**src/rtl/timer_bank_pkg.sv**
```systemverilog
// timer_bank_pkg: shared types and constants for the timer bank.
//   - mode_e: per-channel counting mode.
//   - Control field offsets inside each channel's 4-bit control nibble.
//   - Helpers for the control and status register addresses.
package timer_bank_pkg;

  typedef enum logic [1:0] {
    MODE_ONESHOT  = 2'b00,
    MODE_PERIODIC = 2'b01,
    MODE_SQUARE   = 2'b10,
    MODE_FREERUN  = 2'b11
  } mode_e;

  localparam int MODE_LSB    = 0;
  localparam int EN_BIT      = 2;
  localparam int IE_BIT      = 3;
  localparam int CTRL_STRIDE = 4;

  // Control register sits directly after the channel registers.
  function automatic int ctrl_addr(input int n_ch);
    return n_ch;
  endfunction

  // Status register follows the control register.
  function automatic int status_addr(input int n_ch);
    return n_ch + 1;
  endfunction

endpackage

```
**src/rtl/timer_bank_if.sv**
```systemverilog
// timer_bank_if: bus and timer I/O bundle for timer_bank.
//   tick   [N_CH]  per-channel count enable
//   we             register write strobe
//   addr   [AW]    register select (channels, control, status)
//   wdata  [WIDTH] write data
//   rdata  [WIDTH] read data (combinational from addr)
//   ch_out [N_CH]  per-channel timer output
//   irq            interrupt request
// master drives stimulus/bus side, slave is the timer bank.
interface timer_bank_if #(
  parameter int N_CH  = 3,
  parameter int WIDTH = 32
);
  localparam int AW = $clog2(N_CH + 2);

  logic [N_CH-1:0]  tick;
  logic             we;
  logic [AW-1:0]    addr;
  logic [WIDTH-1:0] wdata;
  logic [WIDTH-1:0] rdata;
  logic [N_CH-1:0]  ch_out;
  logic             irq;

  modport master (
    output tick, we, addr, wdata,
    input  rdata, ch_out, irq
  );

  modport slave (
    input  tick, we, addr, wdata,
    output rdata, ch_out, irq
  );

endinterface

```
**src/rtl/timer_bank_channel.sv**
```systemverilog
// timer_channel: one down-counting timer of the bank.
//   clk, rst  system clock, async active-high reset
//   tick, en  count only when both are high
//   mode      counting mode (one-shot, periodic, square, free-run)
//   wr, wdata load reload and count (a write beats a same-cycle tick)
//   count     current count value
//   ch_out    registered timer output
//   expire    high in the cycle whose clock edge performs an expiry event
module timer_channel
  import timer_bank_pkg::*;
#(
  parameter int WIDTH = 32
) (
  input  logic             clk,
  input  logic             rst,
  input  logic             tick,
  input  logic             en,
  input  mode_e            mode,
  input  logic             wr,
  input  logic [WIDTH-1:0] wdata,
  output logic [WIDTH-1:0] count,
  output logic             ch_out,
  output logic             expire
);

  logic [WIDTH-1:0] count_r;
  logic [WIDTH-1:0] reload_r;
  logic             ch_out_r;
  logic [WIDTH-1:0] count_nx;
  logic [WIDTH-1:0] reload_nx;
  logic             ch_out_nx;
  logic             expire_s;
  logic [WIDTH-1:0] dec_s;
  logic             at_zero_s;

  assign dec_s     = count_r - WIDTH'(1);
  assign at_zero_s = (count_r == '0);

  // Next-state computation for count, reload and output.
  always_comb begin
    count_nx  = count_r;
    reload_nx = reload_r;
    expire_s  = 1'b0;
    // The periodic pulse lasts exactly one clk cycle, independent of ticks.
    if (mode == MODE_PERIODIC) begin
      ch_out_nx = 1'b0;
    end else begin
      ch_out_nx = ch_out_r;
    end

    if (wr) begin
      reload_nx = wdata;
      if (mode == MODE_SQUARE) begin
        count_nx = {1'b0, wdata[WIDTH-1:1]};
      end else begin
        count_nx = wdata;
      end
      // In free-run the output always mirrors the count MSB.
      if (mode == MODE_FREERUN) begin
        ch_out_nx = wdata[WIDTH-1];
      end else begin
        ch_out_nx = 1'b0;
      end
    end else if (en && tick) begin
      case (mode)
        MODE_ONESHOT: begin
          if (!at_zero_s) begin
            count_nx = dec_s;
            if (count_r == WIDTH'(1)) begin
              ch_out_nx = 1'b1;
              expire_s  = 1'b1;
            end else begin
              ch_out_nx = ch_out_r;
            end
          end else begin
            count_nx = count_r;
          end
        end
        MODE_PERIODIC: begin
          if (!at_zero_s) begin
            count_nx = dec_s;
          end else begin
            count_nx  = reload_r;
            ch_out_nx = 1'b1;
            expire_s  = 1'b1;
          end
        end
        MODE_SQUARE: begin
          if (!at_zero_s) begin
            count_nx = dec_s;
          end else begin
            count_nx  = {1'b0, reload_r[WIDTH-1:1]};
            ch_out_nx = ~ch_out_r;
            expire_s  = 1'b1;
          end
        end
        MODE_FREERUN: begin
          count_nx  = dec_s;
          ch_out_nx = dec_s[WIDTH-1];
          expire_s  = at_zero_s;
        end
        default: begin
          count_nx = count_r;
        end
      endcase
    end else begin
      count_nx = count_r;
    end
  end

  // Channel state registers.
  always_ff @(posedge clk or posedge rst) begin
    if (rst) begin
      count_r  <= '0;
      reload_r <= '0;
      ch_out_r <= 1'b0;
    end else begin
      count_r  <= count_nx;
      reload_r <= reload_nx;
      ch_out_r <= ch_out_nx;
    end
  end

  assign count  = count_r;
  assign ch_out = ch_out_r;
  assign expire = expire_s;

endmodule

```
**src/rtl/timer_bank.sv**
```systemverilog
// timer_bank: N_CH independent down-counting timers with a small register file.
//   clk, rst  system clock, async active-high reset
//   bus       timer_bank_if.slave: tick, we, addr, wdata, rdata, ch_out, irq
// Register map: 0..N_CH-1 channel reload/count, N_CH control, N_CH+1 status (W1C).
// Optional feature macro TIMER_BANK_IRQ_EN: when defined the ie bits are
// writable and irq = registered OR of (flag & ie); otherwise irq is held at 0
// and the ie bits read 0.
module timer_bank
  import timer_bank_pkg::*;
#(
  parameter int N_CH  = 3,
  parameter int WIDTH = 32
) (
  input  logic          clk,
  input  logic          rst,
  timer_bank_if.slave   bus
);

  localparam int AW     = $clog2(N_CH + 2);
  localparam int CW     = CTRL_STRIDE * N_CH;
  localparam int CTRL_A = ctrl_addr(N_CH);
  localparam int STAT_A = status_addr(N_CH);

`ifdef TIMER_BANK_IRQ_EN
  localparam logic IE_WRITABLE = 1'b1;
`else
  localparam logic IE_WRITABLE = 1'b0;
`endif

  // Writable control bits: mode and en always, ie only with interrupts built in.
  function automatic logic [CW-1:0] ctrl_mask(input logic ie_writable);
    logic [CW-1:0] m;
    m = '0;
    for (int i = 0; i < N_CH; i++) begin
      m[i*CTRL_STRIDE + MODE_LSB +: 2] = 2'b11;
      m[i*CTRL_STRIDE + EN_BIT]        = 1'b1;
      m[i*CTRL_STRIDE + IE_BIT]        = ie_writable;
    end
    return m;
  endfunction

  localparam logic [CW-1:0] CTRL_MASK = ctrl_mask(IE_WRITABLE);

  logic [CW-1:0]    ctrl_r;
  logic [N_CH-1:0]  flags_r;
  logic             irq_r;
  logic [N_CH-1:0]  flags_nx;
  logic             irq_nx;
  logic             ctrl_wr_s;
  logic             stat_wr_s;
  logic [N_CH-1:0]  ch_wr_s;
  logic [N_CH-1:0]  en_s;
  logic [N_CH-1:0]  expire_s;
  mode_e            mode_s  [N_CH];
  logic [WIDTH-1:0] count_s [N_CH];
  logic [WIDTH-1:0] rdata_s;

  assign ctrl_wr_s = bus.we && (bus.addr == AW'(CTRL_A));
  assign stat_wr_s = bus.we && (bus.addr == AW'(STAT_A));

  for (genvar i = 0; i < N_CH; i++) begin : g_ch
    assign ch_wr_s[i] = bus.we && (bus.addr == AW'(i));
    assign en_s[i]    = ctrl_r[i*CTRL_STRIDE + EN_BIT];
    assign mode_s[i]  = mode_e'(ctrl_r[i*CTRL_STRIDE + MODE_LSB +: 2]);

    timer_channel #(.WIDTH(WIDTH)) u_ch (
      .clk    (clk),
      .rst    (rst),
      .tick   (bus.tick[i]),
      .en     (en_s[i]),
      .mode   (mode_s[i]),
      .wr     (ch_wr_s[i]),
      .wdata  (bus.wdata),
      .count  (count_s[i]),
      .ch_out (bus.ch_out[i]),
      .expire (expire_s[i])
    );
  end

  // Status flags: write-1-to-clear, with a same-cycle expiry taking priority.
  always_comb begin
    flags_nx = flags_r;
    if (stat_wr_s) begin
      flags_nx = flags_r & ~bus.wdata[N_CH-1:0];
    end else begin
      flags_nx = flags_r;
    end
    flags_nx = flags_nx | expire_s;
  end

  // Interrupt request source, evaluated from the already-registered flags.
  always_comb begin
    irq_nx = 1'b0;
`ifdef TIMER_BANK_IRQ_EN
    for (int i = 0; i < N_CH; i++) begin
      if (flags_r[i] && ctrl_r[i*CTRL_STRIDE + IE_BIT]) begin
        irq_nx = 1'b1;
      end else begin
        irq_nx = irq_nx;
      end
    end
`endif
  end

  // Control, status and interrupt registers.
  always_ff @(posedge clk or posedge rst) begin
    if (rst) begin
      ctrl_r  <= '0;
      flags_r <= '0;
      irq_r   <= 1'b0;
    end else begin
      if (ctrl_wr_s) begin
        ctrl_r <= bus.wdata[CW-1:0] & CTRL_MASK;
      end
      flags_r <= flags_nx;
      irq_r   <= irq_nx;
    end
  end

  // Read mux: channel addresses return the live count, not the reload value.
  always_comb begin
    rdata_s = '0;
    for (int i = 0; i < N_CH; i++) begin
      if (bus.addr == AW'(i)) begin
        rdata_s = count_s[i];
      end else begin
        rdata_s = rdata_s;
      end
    end
    if (bus.addr == AW'(CTRL_A)) begin
      rdata_s = WIDTH'(ctrl_r);
    end else if (bus.addr == AW'(STAT_A)) begin
      rdata_s = WIDTH'(flags_r);
    end else begin
      rdata_s = rdata_s;
    end
  end

  assign bus.rdata = rdata_s;
  assign bus.irq   = irq_r;

endmodule

```
**src/flat_wrapper.sv**
```systemverilog
// flat-port wrapper written by rule: the top's interface ports become plain ports
module timer_bank_flat import timer_bank_pkg::*;
#(
  parameter int N_CH  = 3,
  parameter int WIDTH = 32
)
  (clk, rst, bus_tick, bus_we, bus_addr, bus_wdata, bus_rdata, bus_ch_out, bus_irq);
  timer_bank_if #(.N_CH(N_CH), .WIDTH(WIDTH)) bus_i ();
  input  logic clk;
  input  logic rst;
  input wire logic [$bits(bus_i.tick)-1:0] bus_tick;
  input wire logic [$bits(bus_i.we)-1:0] bus_we;
  input wire logic [$bits(bus_i.addr)-1:0] bus_addr;
  input wire logic [$bits(bus_i.wdata)-1:0] bus_wdata;
  output wire logic [$bits(bus_i.rdata)-1:0] bus_rdata;
  output wire logic [$bits(bus_i.ch_out)-1:0] bus_ch_out;
  output wire logic [$bits(bus_i.irq)-1:0] bus_irq;
  assign bus_i.tick = bus_tick;
  assign bus_i.we = bus_we;
  assign bus_i.addr = bus_addr;
  assign bus_i.wdata = bus_wdata;
  assign bus_rdata = bus_i.rdata;
  assign bus_ch_out = bus_i.ch_out;
  assign bus_irq = bus_i.irq;
  timer_bank #(.N_CH(N_CH), .WIDTH(WIDTH)) u_core (.clk(clk), .rst(rst), .bus(bus_i));
endmodule
```
**config.mk**
```make
export PLATFORM = asap7
export DESIGN_NAME = timer_bank_flat
export DESIGN_NICKNAME = d
export VERILOG_FILES = /design/src/rtl/timer_bank_pkg.sv /design/src/rtl/timer_bank_if.sv /design/src/rtl/timer_bank_channel.sv /design/src/rtl/timer_bank.sv /design/src/flat_wrapper.sv
export SDC_FILE = /design/constraint.sdc
export NUM_CORES = 1
export LEC_CHECK = 0
export ABC_AREA = 1
export BUFFER_PORTS_ARGS = -buffer_cell BUFx4_ASAP7_75t_R
export CAP_MARGIN = 5
export CORE_MARGIN = 1
export CORE_UTILIZATION = 45
export CORNER = BC
export DETAILED_ROUTE_END_ITERATION = 6
export GPL_TIMING_DRIVEN = 0
export PLACE_DENSITY = 0.69
export REMOVE_ABC_BUFFERS = 1
export SLEW_MARGIN = 40
export SYNTH_ARGS = -nofsm -noshare
export SYNTH_HDL_FRONTEND = slang
export SYNTH_SLANG_ARGS = --single-unit
```
**constraint.sdc**
```tcl
# times in ps, capacitances in fF
create_clock -name clk -period 1020 [get_ports clk]
set_input_delay 102 -clock clk [delete_from_list [all_inputs] [get_ports clk]]
set_output_delay 102 -clock clk [all_outputs]
set_load 0.5 [all_outputs]
```
Word level (Yosys, flattened, before mapping):

Cells that the tools add are included.

* ROM bits: 0
* memory bits (writable): 0
* word-level logic and storage cells: 138
* memories: 0
* bits in latches: 0
* output and inout port bits: 36
* bits in registers: 207

* multiply operators: 0
* $lt $le $gt $ge: 0
* divide/modulo/power cells: 0
* add/sub/neg operators: 3
* shift operators: 0
* bitwise logic cells: 6
* reductions and logical operators: 24
* mux-type cells: 72
* eq/ne operators: 22

Operators by type and width (number)
* 32-bit 2-to-1 mux: 23
* 32-bit case mux with 4 select lines: 3
* 32-bit by 1-bit == test with 1-bit output, second input constant: 3
* 32-bit logical NOT: 3
* 32-bit by 1-bit subtractor with 32-bit output, second input constant: 3
* 1-bit 2-to-1 mux: 39
* 5-bit inequality test, second input constant: 3
* 2-bit == test, second input constant: 6
* 1-bit case mux with 4 select lines: 3
* 3-bit inequality test, second input constant: 3
* 1-bit case mux with 3 select lines: 3
* 1-bit logical AND: 8
* 2-bit by 1-bit == test with 1-bit output, second input constant: 3
* 3-bit by 2-bit == test with 1-bit output, second input constant: 2
* 2-bit logical NOT: 3
* 2-bit AND reduction: 3
* 2-bit nonzero test: 3
* 2-bit OR reduction: 3
* 3-bit AND: 1
* 3-bit by 1-bit == test with 1-bit output, second input constant: 1
* 3-bit == test, second input constant: 1
* 3-bit logical NOT: 1
* 3-bit 2-to-1 mux: 1
* 1-bit NOT: 3
* 2 further kinds: 2

Depth between registers and ports, before layout:

Gate-level depths: netlist of the first run.

* depth in word-level cells: 7
* depth in mapped cells: 14
* mapped depth without buffers: 11

Hierarchy:

A second synthesis of the first run with hierarchy kept.

* cells, all modules: 2405
* area, all modules: 291.469 µm²

By module, submodules not included
* timer_channel at u_core.g_ch[1].u_ch: seq. area each 24.640 µm², times used 1, area each 91.606 µm², cells each 761
* timer_channel at u_core.g_ch[0].u_ch: seq. area each 24.640 µm², times used 1, area each 89.463 µm², cells each 751
* timer_channel at u_core.g_ch[2].u_ch: seq. area each 24.640 µm², times used 1, area each 82.610 µm², cells each 669
* timer_bank: seq. area each 4.549 µm², times used 1, area each 27.789 µm², cells each 224

Worst setup path after synthesis of the first run:

OpenSTA, ideal clock, no wires.

* path kind: input -> output
* start point: in bus_addr[0]
* end point: out bus_rdata[1]
* path buffers: 2
* path slack: 691.1 ps
* arrival: 226.9 ps
* data required time: 918.0 ps
* stages: 7
* path through: NOR2x1 -> BUFx2 -> AND2x2 -> BUFx2 -> AO32x1 -> AO21x1 -> AO221x1

* cells in the longest elaborated chain, start to end: 6

Ends and longest elaborated chain
* from (decl): RTL line flat_wrapper.sv:13 `input wire logic [$bits(bus_i.addr)-1:0] bus_addr;`
* 3-bit logical NOT: RTL line timer_bank.sv:124 `if (bus.addr == AW'(i)) begin`
* 32-bit 2-to-1 mux (3 in a row): RTL line timer_bank.sv:124
* 32-bit 2-to-1 mux: RTL line timer_bank.sv:132 `end else if (bus.addr == AW'(STAT_A)) begin`
* 32-bit 2-to-1 mux (*): RTL line timer_bank.sv:130 `if (bus.addr == AW'(CTRL_A)) begin`
* to (decl): RTL line flat_wrapper.sv:15 `output wire logic [$bits(bus_i.rdata)-1:0] bus_rdata;`

Mark *: on every way between the ends. The rest lies on a longest branch, timed or not.

Worst setup path in the final report of the first run:

* start point: in bus_addr[0]
* end point: reg u_core.g_ch[1].u_ch.count_r[28]

* cells in the longest elaborated chain, start to end: 4

Ends and longest elaborated chain
* 3-bit by 1-bit == test with 1-bit output (*): RTL line timer_bank.sv:62 `assign ch_wr_s[i] = bus.we && (bus.addr == AW'(i));`
* 1-bit logical AND (*): RTL line timer_bank.sv:62
* 3-bit inequality test (no line) / 2-bit nonzero test (equally long branches)
* 2-bit AND reduction (no line)
* to (signal assigned): RTL line timer_bank_channel.sv:118 `count_r <= count_nx;`
* to (decl): RTL line timer_bank_channel.sv:26 `logic [WIDTH-1:0] count_r;`

Marks and branches as above.
A chain may end at the register's enable or synchronous reset.

==> results of run 1 <==
[routing by layer]
metal	up-vias	GRT usage	routed length [um]
M1	7420	-	-
M3	1696	0.2749	3784
M7	-	0	0
M6	0	0	0
M4	151	0.03119	1001
M5	0	0.02049	210
M2	11940	0.3114	2584
[state kept, by name, summed over array words and instances (netlist names)]
signal and cells:
u_core.flags_r 3, u_core.g_ch.u_ch.ch_out 3, u_core.g_ch.u_ch.count 96, u_core.ctrl_r 9, u_core.g_ch.u_ch.reload_r 96
[kinds of logic after synthesis]
| logic type | count (synthesis) |
|---|---|
| and+or+nand+nor | 773 |
| AOI/OAI and AO/OA | 761 |
| buffers and inverters | 361 |
| DFF | 207 |
| xor gates and xnor gates | 59 |
| other | 2 |
[power by group through the flow]
stage | logic, mW | registers (mW) | clock network, mW
2_1_floorplan | 0.786 | 0.564 | 0
3_3_place_gp | 0.903 | 0.590 | 0
3_5_place_dp | 0.909 | 0.585 | 0
4_1_cts | 0.912 | 0.580 | 0.279
5_1_grt | 0.953 | 0.589 | 0.287
6_report | 0.921 | 0.583 | 0.279
[worst max path at each step]
stage | slack [ps] | endpoint
after floorplan | 147 | u_core.g_ch[0].u_ch.count[11]
after global placement | -93 | u_core.g_ch[0].u_ch.count[30]
after detailed placement | 485 | u_core.g_ch[1].u_ch.count[28]
after CTS | 516 | u_core.g_ch[0].u_ch.count[21]
after global routing | 516 | u_core.g_ch[1].u_ch.count[19]
final | 502 | u_core.g_ch[1].u_ch.count[28]
[worst reg2reg max path: cells and delay by family (launching register included)]
kind                   cells  stage delay [ps]
AOI/OAI and AO/OA          2               66
buffers and inverters      2               96
DFF                        1               60
and+or+nand+nor            7              266
[layout by cell type (no fill, tap or decap), drive strengths merged]
master     Yosys  routed
NOR2         328     328
AO21         305     305
NAND2        230     230
INV          222     226
DFFASRHQN    207     207
TIEHI          1     207
OAI21        184     184
BUF          139     116
AOI21         64      64
AND3          60      60
AND2          58      58
OA21          54      54
OA211         54      54
XOR2          54      54
OAI22         27      27
AND4          23      23
AO221         22      22
OR2           21      21
AO32          21      21
OR4           18      18
NAND3         16      16
AO22          13      13
NOR3          12      12
AOI211         9       9
OR3            6       6
XNOR2          5       5
AOI22          4       4
OA22           2       2
AOI221         2       2
AND5           1       1
TIELO          1       1
[cells in the mapped netlist (all sizes together), types with 16 or more instances]
cell type / count / area [um^2]
NOR2: 328 / 29.33
AO21: 305 / 26.71
NAND2: 230 / 21.29
INV: 222 / 9.856
DFFASRHQN: 207 / 78.47
OAI21: 184 / 21.46
BUF: 139 / 11.23
AOI21: 64 / 7.465
AND3: 60 / 5.249
AND2: 58 / 5.132
OA211: 54 / 6.299
OA21: 54 / 5.511
XOR2: 54 / 8.661
OAI22: 27 / 3.937
AND4: 23 / 2.362
AO221: 22 / 3.208
AO32: 21 / 2.449
OR2: 21 / 1.837
OR4: 18 / 1.837
NAND3: 16 / 2.697
[cell type report]
type	count	area (um^2)	area share
flip-flops and latches	207	78.47	0.2740
repair buffers	96	13.89	0.04851
inverters	222	9.973	0.03482
well taps	178	5.190	0.01812
multi-input cells	1593	163.9	0.5722
clock buffers	20	5.540	0.01934
clock inverters	4	0.3645	0.001273
tie cells	208	9.098	0.03176
[metrics by stage]
step	instance area (um^2)	utilization	setup WS, ps	power (mW)
6_report	286.4	0.4938	502.4	1.782
5_1_grt	286.4	0.4938	515.9	1.829
4_1_cts	286.1	0.4933	515.9	1.771
3_5_place_dp	280.2	0.4831	485.5	1.494
3_3_place_gp	273.6	0.4718	-92.97	1.494
2_1_floorplan	260.8	-	146.7	1.350
==> impl_metrics.json, run 1 <==
{
  "syn_area_per_cell_um2": 0.1216,
  "root_buffer": "BUFx8",
  "holdBufCountCts": 0,
  "hold_viol": 0,
  "grt_pass1_vias": 18260,
  "viasPerCell": 8.390,
  "core-area_um2": 580.0,
  "synthArstFlopShare": 1.000,
  "seqPwrFrac": 0.327,
  "synth_xor_area_frac": 0.03598,
  "place_hpwl_um": 5675,
  "synth_comb_area_leader": "compound AO/OA/AOI/OAI gates",
  "cap_violations": 0,
  "drc": 0,
  "crit_slowest_cell": "NAND2x2",
  "io_buffers": 75,
  "diodes": 0,
  "area_delta_synth_final_pct": 8.903,
  "ir_drop_v": 0.001746,
  "r2r_start": "u_core.g_ch[1].u_ch.count[0]",
  "rrSetupSlack_ps": 523,
  "synth_warnings": 1,
  "dp.cells": 2502,
  "cts_setup_buffers": 0,
  "gr-total-overflow": 0,
  "cts_tree": "done",
  "rsz0062_at_grt": "false",
  "ff2ff_path_depth": 11,
  "synth_cell_type_count": 44,
  "place.gp.congestion": 0.6424,
  "path_cells": "BUFx4 > INVx1 > NOR2x1 > AND3x4 > BUFx16f > BUFx16f > INVx2 > NAND2x2 > INVx2 > NAND2x1 > OAI21x1",
  "insertion_delay_ps": 67,
  "cpPeakStageDelay_ps": 69,
  "grt_usage": 0.1314,
  "holdPathStages": 1,
  "switching_power_uw": 785.5,
  "crit_arrival_ps": 574,
  "worst_slew_pin_slew_ps": 183.2,
  "finalSetupTns_ps": 0,
  "switching_share": 0.4407,
  "fin_cells": 2528,
  "hold_path_class": "reg2reg",
  "path_clk_slew_ps": 13,
  "cp_max_fo": 47,
  "path_depth": 11,
  "drive_gt1_frac": 0.1787,
  "die_h_um": 26.18,
  "cts.sinks": 207,
  "whs_endpoint": "u_core.g_ch[2].u_ch.count[29]",
  "internal-power_uw": 996.7,
  "vias": 21210,
  "synth-simple-area-share": 0.2749,
  "wl_per_cell_um": 2.999,
  "powerDensity_nw_per_um2": 6223,
  "synth_seq_cells": 207,
  "drt_iter0_markers": 573,
  "synth_compound_area_frac": 0.3103,
  "synthFlopType": "DFFASRHQNx1",
  "clkPwrFrac": 0.157,
  "first_pass_iters": 4,
  "critPathKind": "in2reg",
  "crit_family": "buffers and inverters",
  "power_leakage_nw": 156.7,
  "outcome": "complete, no violations",
  "cp-startpoint": "bus_addr[0]",
  "timing.rr.end": "u_core.g_ch[1].u_ch.count[28]",
  "fill_cells": 2985,
  "combPwrFrac": 0.517,
  "synthCells": 2163,
  "holdWs_ps": 43.10,
  "drv_slew": 0,
  "htreeDepth": 1,
  "period_needed_ps": 517.6,
  "cts-resized-gates": 0,
  "slew_headroom": 0.4274,
  "yosysSeqAreaShare": 0.2984,
  "fmaxAchievable_mhz": 1932,
  "grt_first_pass_wirelength_um": 11040,
  "detail_route.wirelength_um": 7581,
  "hp-start": "u_core.g_ch[2].u_ch.count[29]",
  "cts_buffers": 14,
  "post-route-period-util": 0.5075,
  "critPathCaptureType": "flip-flop",
  "mappedNetlistArea_um2": 263.0,
  "worst_clock_skew_ps": 6.541,
  "initial_core_util": 0.4534,
  "worst-path-buf-inv": 6,
  "clock_path_buffers": 3,
  "cp-start-kind": "input pin",
  "antenna_left": 0,
  "crit_required_ps": 1076,
  "setup_viol": 0,
  "die_w_um": 26.18,
  "grt_max_degree": 53,
  "die-area_um2": 685.1,
  "synthAdderAreaFrac": 0,
  "num_io_pins": 77,
  "num_rows": 89,
  "final_nets": 2383
}
Power figures use the tool's default switching activity.
==> inputs of run 2 (changes only) <==
==> constraint.sdc (replaced) <==
# times in ps, capacitances in fF
create_clock -name clk -period 480 [get_ports clk]
set_input_delay 48 -clock clk [delete_from_list [all_inputs] [get_ports clk]]
set_output_delay 48 -clock clk [all_outputs]
set_load 0.5 [all_outputs]
==> run 2 against run 1 <==
Effect of this change:
- worst hold slack lost 39 ps
- critical path depth did not move
- final cell count did not move
- via count up 0.77%
- clock skew fell by 0.42 ps
- largest power group unchanged
==> impl_metrics.json, run 2 (synthesis results as in run 1) <==
{
  "diodes": 0,
  "first_pass_iters": 6,
  "seq_area_um2": 78.47,
  "m3_length_um": 3799,
  "fmaxAchievable_mhz": 2114,
  "slew_headroom": 0.4364,
  "rsz0062_at_grt": "false",
  "num_rows": 89,
  "grt_max_degree": 53,
  "cp-start-kind": "flip-flop",
  "wl_m2_um": 2570,
  "wl_m4_um": 1016,
  "crit_required_ps": 537,
  "core-area_um2": 580.0,
  "detail_route.wirelength_um": 7595,
  "hold_viol": 0,
  "mostFrequentLayoutCells": "314 x NOR2x1, 302 x AO21x1, 211 x INVx1, 211 x NAND2x1",
  "cts_setup_buffers": 0,
  "critPathKind": "reg2reg",
  "gr-total-overflow": 0,
  "cp_max_fo": 24,
  "power_leakage_nw": 156.5,
  "outcome": "complete, no violations",
  "place_hpwl_um": 5675,
  "viasPerCell": 8.455,
  "grt_first_pass_wirelength_um": 11040,
  "cts.sinks": 207,
  "top_layer": "M6",
  "final_common_cell": "NOR2x1",
  "powerDensity_nw_per_um2": 13230,
  "area_delta_synth_final_pct": 8.858,
  "multi_input_area_um2": 164.0,
  "io_buffers": 75,
  "worst_clock_skew_ps": 6.118,
  "wl_per_cell_um": 3.004,
  "cts_buffers": 14,
  "drt_iter0_markers": 525,
  "htreeDepth": 1,
  "fill_cells": 2984,
  "finalSetupTns_ps": 0,
  "vias": 21370,
  "period_needed_ps": 473.1,
  "antenna_left": 0,
  "crit_arrival_ps": 530,
  "drive_gt1_frac": 0.1787,
  "clock_path_buffers": 3,
  "path_clk_slew_ps": 15,
  "drc": 0,
  "critPathCaptureType": "flip-flop",
  "worst_slew_pin_slew_ps": 180.3,
  "setup_viol": 0,
  "num_io_pins": 77,
  "die_w_um": 26.18,
  "grt_usage": 0.1314,
  "cap_violations": 0,
  "insertion_delay_ps": 67,
  "die-area_um2": 685.1,
  "drv_slew": 0,
  "place.gp.congestion": 0.6424,
  "initial_core_util": 0.4534,
  "die_h_um": 26.18,
  "post-route-period-util": 0.9855,
  "root_buffer": "BUFx8",
  "cts_tree": "done",
  "ir_drop_v": 0.003718,
  "final_nets": 2383,
  "hold_path_class": "in2reg",
  "holdWs_ps": 3.800,
  "grt_pass1_vias": 18260
}
==> run 2: power breakdown <==
group          internal (mW)  switching, mW  leakage, nW
sequential             0.898          0.341         23.7
combinational          0.888           1.07          127
clock                  0.331          0.262         5.79
total                   2.12           1.67          156
==> run 2: area by class of cell <==
class                   instances  share of cell area
repair buffers                 95             0.04777
clock inverters                 4            0.001273
tie cells                     208             0.03178
multi-input cells            1594              0.5728
inverters                     222             0.03483
flip-flops and latches        207              0.2741
clock buffers                  20             0.01935
well taps                     178             0.01813
==> run 2: critical path: stages (launching register included) <==
cell and delay (ps):
DFFASRHQNx1 60, NAND2x2 25, NOR2x2 18, NAND2x2 29, NOR2x2 17, NAND2x1 46, INVx2 21, AO21x2 51
NAND2x2 56, INVx2 52, NAND2x1 27, OAI21x1 12
==> run 2: layer usage <==
layer | vias to the layer above | GRT usage
M1 | 7421 | -
M2 | 12050 | 0.3114
M3 | 1742 | 0.2749
M4 | 162 | 0.03119
M5 | 4 | 0.02049
M6 | 0 | 0
M7 | - | 0
==> run 2: final timing paths <==
kind                                                from                                to  cells past startpoint  slack [ps]
max                         u_core.g_ch[1].u_ch.count[0]     u_core.g_ch[1].u_ch.count[28]                     11           7
max in group asynchronous                            rst  u_core.g_ch[1].u_ch.reload_r[26]                      6         347
min reg2reg                u_core.g_ch[2].u_ch.count[29]     u_core.g_ch[2].u_ch.count[29]                      1          43
max reg2reg                 u_core.g_ch[1].u_ch.count[0]     u_core.g_ch[1].u_ch.count[28]                     11           7
min in group asynchronous                            rst                  u_core.ctrl_r[0]                      3           9
min                                        bus_wdata[23]  u_core.g_ch[1].u_ch.reload_r[23]                      2           4
==> run 2: timing repair <==
item                       4_1_cts  5_1_grt
pin swaps                        0        1
hold endpoints to repair        12        0
gates resized for setup          1        0
setup endpoints to repair       11       20
hold buffers                     1        0
cloned                           0        1
==> run 2: per-stage QoR <==
stage	cells	util	area [um^2]	setup slack, ps	power, mW
after floorplan	2230	-	260.8	-339.3	2.868
final	2528	0.4936	286.3	6.947	3.788
after global placement	2483	0.4718	273.6	-579.0	3.174
after CTS	2527	0.4935	286.2	10.92	3.761
after detailed placement	2502	0.4831	280.2	-18.22	3.174
after global routing	2528	0.4936	286.3	1.482	3.886
==> inputs of run 3 (changes only) <==
--- a/config.mk
+++ b/config.mk
@@ -6,6 +6,7 @@
 export NUM_CORES = 1
 export LEC_CHECK = 0
 export ABC_AREA = 1
+export ABC_CLOCK_PERIOD_IN_PS = 480
 export BUFFER_PORTS_ARGS = -buffer_cell BUFx4_ASAP7_75t_R
 export CAP_MARGIN = 5
 export CORE_MARGIN = 1
==> constraint.sdc (replaced) <==
# times in ps, capacitances in fF
create_clock -name clk -period 480 [get_ports clk]
set_input_delay 144 -clock clk [delete_from_list [all_inputs] [get_ports clk]]
set_output_delay 144 -clock clk [all_outputs]
set_load 0.5 [all_outputs]
==> run 3 against run 2 <==
Effect of this change:
- non-clock buffer count increased by 8
- final area increased by 0.33%
- register-to-register slack improved by 9 ps
- utilization increased by 0.16 points
- clock power about the same
- via count increased by 0.34%
- sequential power about the same
- largest cell class unchanged
- critical endpoint is now bus_rdata[21]
- combinational power about the same
- routed wire length increased by 0.53%
- global-route usage about the same
- final cell count increased by 0.36%
- critical path depth decreased by 6
==> impl_metrics.json, run 3 (synthesis results as in run 1) <==
{
  "gr-total-overflow": 0,
  "design_power_total_mw": 3.795,
  "grt_max_degree": 53,
  "wl_m2_um": 2592,
  "mostFrequentLayoutCells": "314 x NOR2x1, 302 x AO21x1, 212 x NAND2x1",
  "first_pass_iters": 4,
  "drive_gt1_frac": 0.1831,
  "num_io_pins": 77,
  "antenna_left": 0,
  "place.gp.congestion": 0.6424,
  "io_buffers": 75,
  "m3_length_um": 3809,
  "initial_core_util": 0.4534,
  "diodes": 0,
  "cts_buffers": 14,
  "drc": 0,
  "die-area_um2": 685.1,
  "cpMostUsedCell": "BUFx4",
  "endpoint": "bus_rdata[21]",
  "slew_headroom": 0.4332,
  "ff2ff_path_depth": 11,
  "num_rows": 89,
  "fin_cells": 2537,
  "htreeDepth": 1,
  "holdBufCountCts": 0,
  "path_cells": "BUFx4 > INVx1 > AND3x2 > AO221x1 > BUFx4",
  "cp-start-kind": "input pin",
  "detail_route.wirelength_um": 7635,
  "post-route-period-util": 0.9953,
  "viasPerCell": 8.454,
  "grt_usage": 0.1317,
  "root_buffer": "BUFx8",
  "area_delta_synth_final_pct": 9.219,
  "insertion_delay_ps": 67,
  "final_cell_area_um2": 287.3,
  "core-area_um2": 580.0,
  "grt_pass1_vias": 18270,
  "power_leakage_nw": 157.3,
  "r2r_start": "u_core.g_ch[0].u_ch.count[1]",
  "worst_slew_pin_slew_ps": 181.4,
  "hold_path_class": "reg2reg",
  "dp.cells": 2502,
  "clock_path_buffers": 3,
  "crit_family": "buffers and inverters",
  "hold_viol": 0,
  "critPathCaptureType": "output port",
  "path_clk_slew_ps": 13,
  "setup_viol": 0,
  "die_h_um": 26.18,
  "die_w_um": 26.18,
  "crit_arrival_ps": 334,
  "worst-path-buf-inv": 3,
  "cp_max_fo": 28,
  "period_needed_ps": 477.7,
  "top_layer": "M6",
  "cap_violations": 0,
  "cp-startpoint": "bus_addr[2]",
  "path_depth": 5,
  "worst_clock_skew_ps": 7.102,
  "post_dp_cell_area_um2": 280.2,
  "finalSetupTns_ps": 0,
  "rrSetupSlack_ps": 16,
  "timing.rr.end": "u_core.g_ch[0].u_ch.count[21]",
  "wl_m4_um": 1023,
  "drt_iter0_markers": 561,
  "fill_cells": 2984,
  "rsz0062_at_grt": "false",
  "wl_per_cell_um": 3.009,
  "cts.sinks": 207,
  "critPathKind": "in2out",
  "cts_tree": "done",
  "place_hpwl_um": 5675,
  "final_common_cell": "NOR2x1",
  "grt_first_pass_wirelength_um": 11060,
  "outcome": "complete, no violations",
  "final_nets": 2392,
  "cpPeakStageDelay_ps": 64,
  "crit_slowest_cell": "AND3x2",
  "drv_slew": 0,
  "fmaxAchievable_mhz": 2093,
  "ir_drop_v": 0.003728,
  "vias": 21450,
  "powerDensity_nw_per_um2": 13210,
  "crit_required_ps": 336
}
==> run 3: cell count changes in the layout (fill, tap and decap cells not counted), sizes merged <==
cell / before / now
BUF: 115 / 123
NAND2: 231 / 232
==> run 3: how the worst min path moves through the flow <==
| stage | slack [ps] | to | cells after the start | startpoint |
|---|---|---|---|---|
| 6_report | 43 | u_core.g_ch[2].u_ch.count[29] | 1 | u_core.g_ch[2].u_ch.count[29] |
| 5_1_grt | 45 | u_core.g_ch[2].u_ch.count[29] | 1 | u_core.g_ch[2].u_ch.count[29] |
| 4_1_cts | 43 | u_core.g_ch[2].u_ch.count[29] | 1 | u_core.g_ch[2].u_ch.count[29] |
| 3_5_place_dp | 43 | u_core.g_ch[2].u_ch.count[29] | 1 | u_core.g_ch[2].u_ch.count[29] |
| 3_3_place_gp | 42 | u_core.g_ch[2].u_ch.count[29] | 1 | u_core.g_ch[2].u_ch.count[29] |
| 2_1_floorplan | 40 | u_core.g_ch[1].u_ch.count[5] | 1 | u_core.g_ch[1].u_ch.count[5] |
==> run 3: power by group <==
part           internal, mW  switching, mW  total, mW  leakage [nW]
combinational         0.892           1.07       1.96           128
sequential            0.898          0.341       1.24          23.7
clock                 0.331          0.263      0.594          5.79
==> run 3: area by class of cell <==
cell class | instances | area [um^2] | share of cell area
inverters | 222 | 10.03 | 0.03492
well taps | 178 | 5.190 | 0.01807
flip-flops and latches | 207 | 78.47 | 0.2732
clock buffers | 20 | 5.540 | 0.01929
repair buffers | 103 | 14.39 | 0.05010
tie cells | 208 | 9.098 | 0.03167
clock inverters | 4 | 0.3645 | 0.001269
multi-input cells | 1595 | 164.2 | 0.5715
==> run 3: layer usage <==
| layer | track usage | up-vias |
|---|---|---|
| M1 | - | 7440 |
| M2 | 0.3120 | 11980 |
| M3 | 0.2753 | 1841 |
| M4 | 0.03153 | 187 |
| M5 | 0.02049 | 4 |
| M6 | 0 | 0 |
| M7 | 0 | - |
==> run 3: timing repair <==
item / CTS / global route
cloned: 1 / 1
pin swaps: 1 / 2
endpoints found under the setup margin: 62 / 34
setup buffers: 0 / 9
gates resized for setup: 6 / 2
==> run 3: per-stage QoR <==
step,util,hold WS (ps),worst slack [ps]
after global placement,0.4718,41.95,-675.0
after detailed placement,0.4831,42.83,-96.54
after floorplan,-,40.00,-435.3
final,0.4952,43.16,2.254
after CTS,0.4937,43.02,4.153
after global routing,0.4952,44.76,1.589
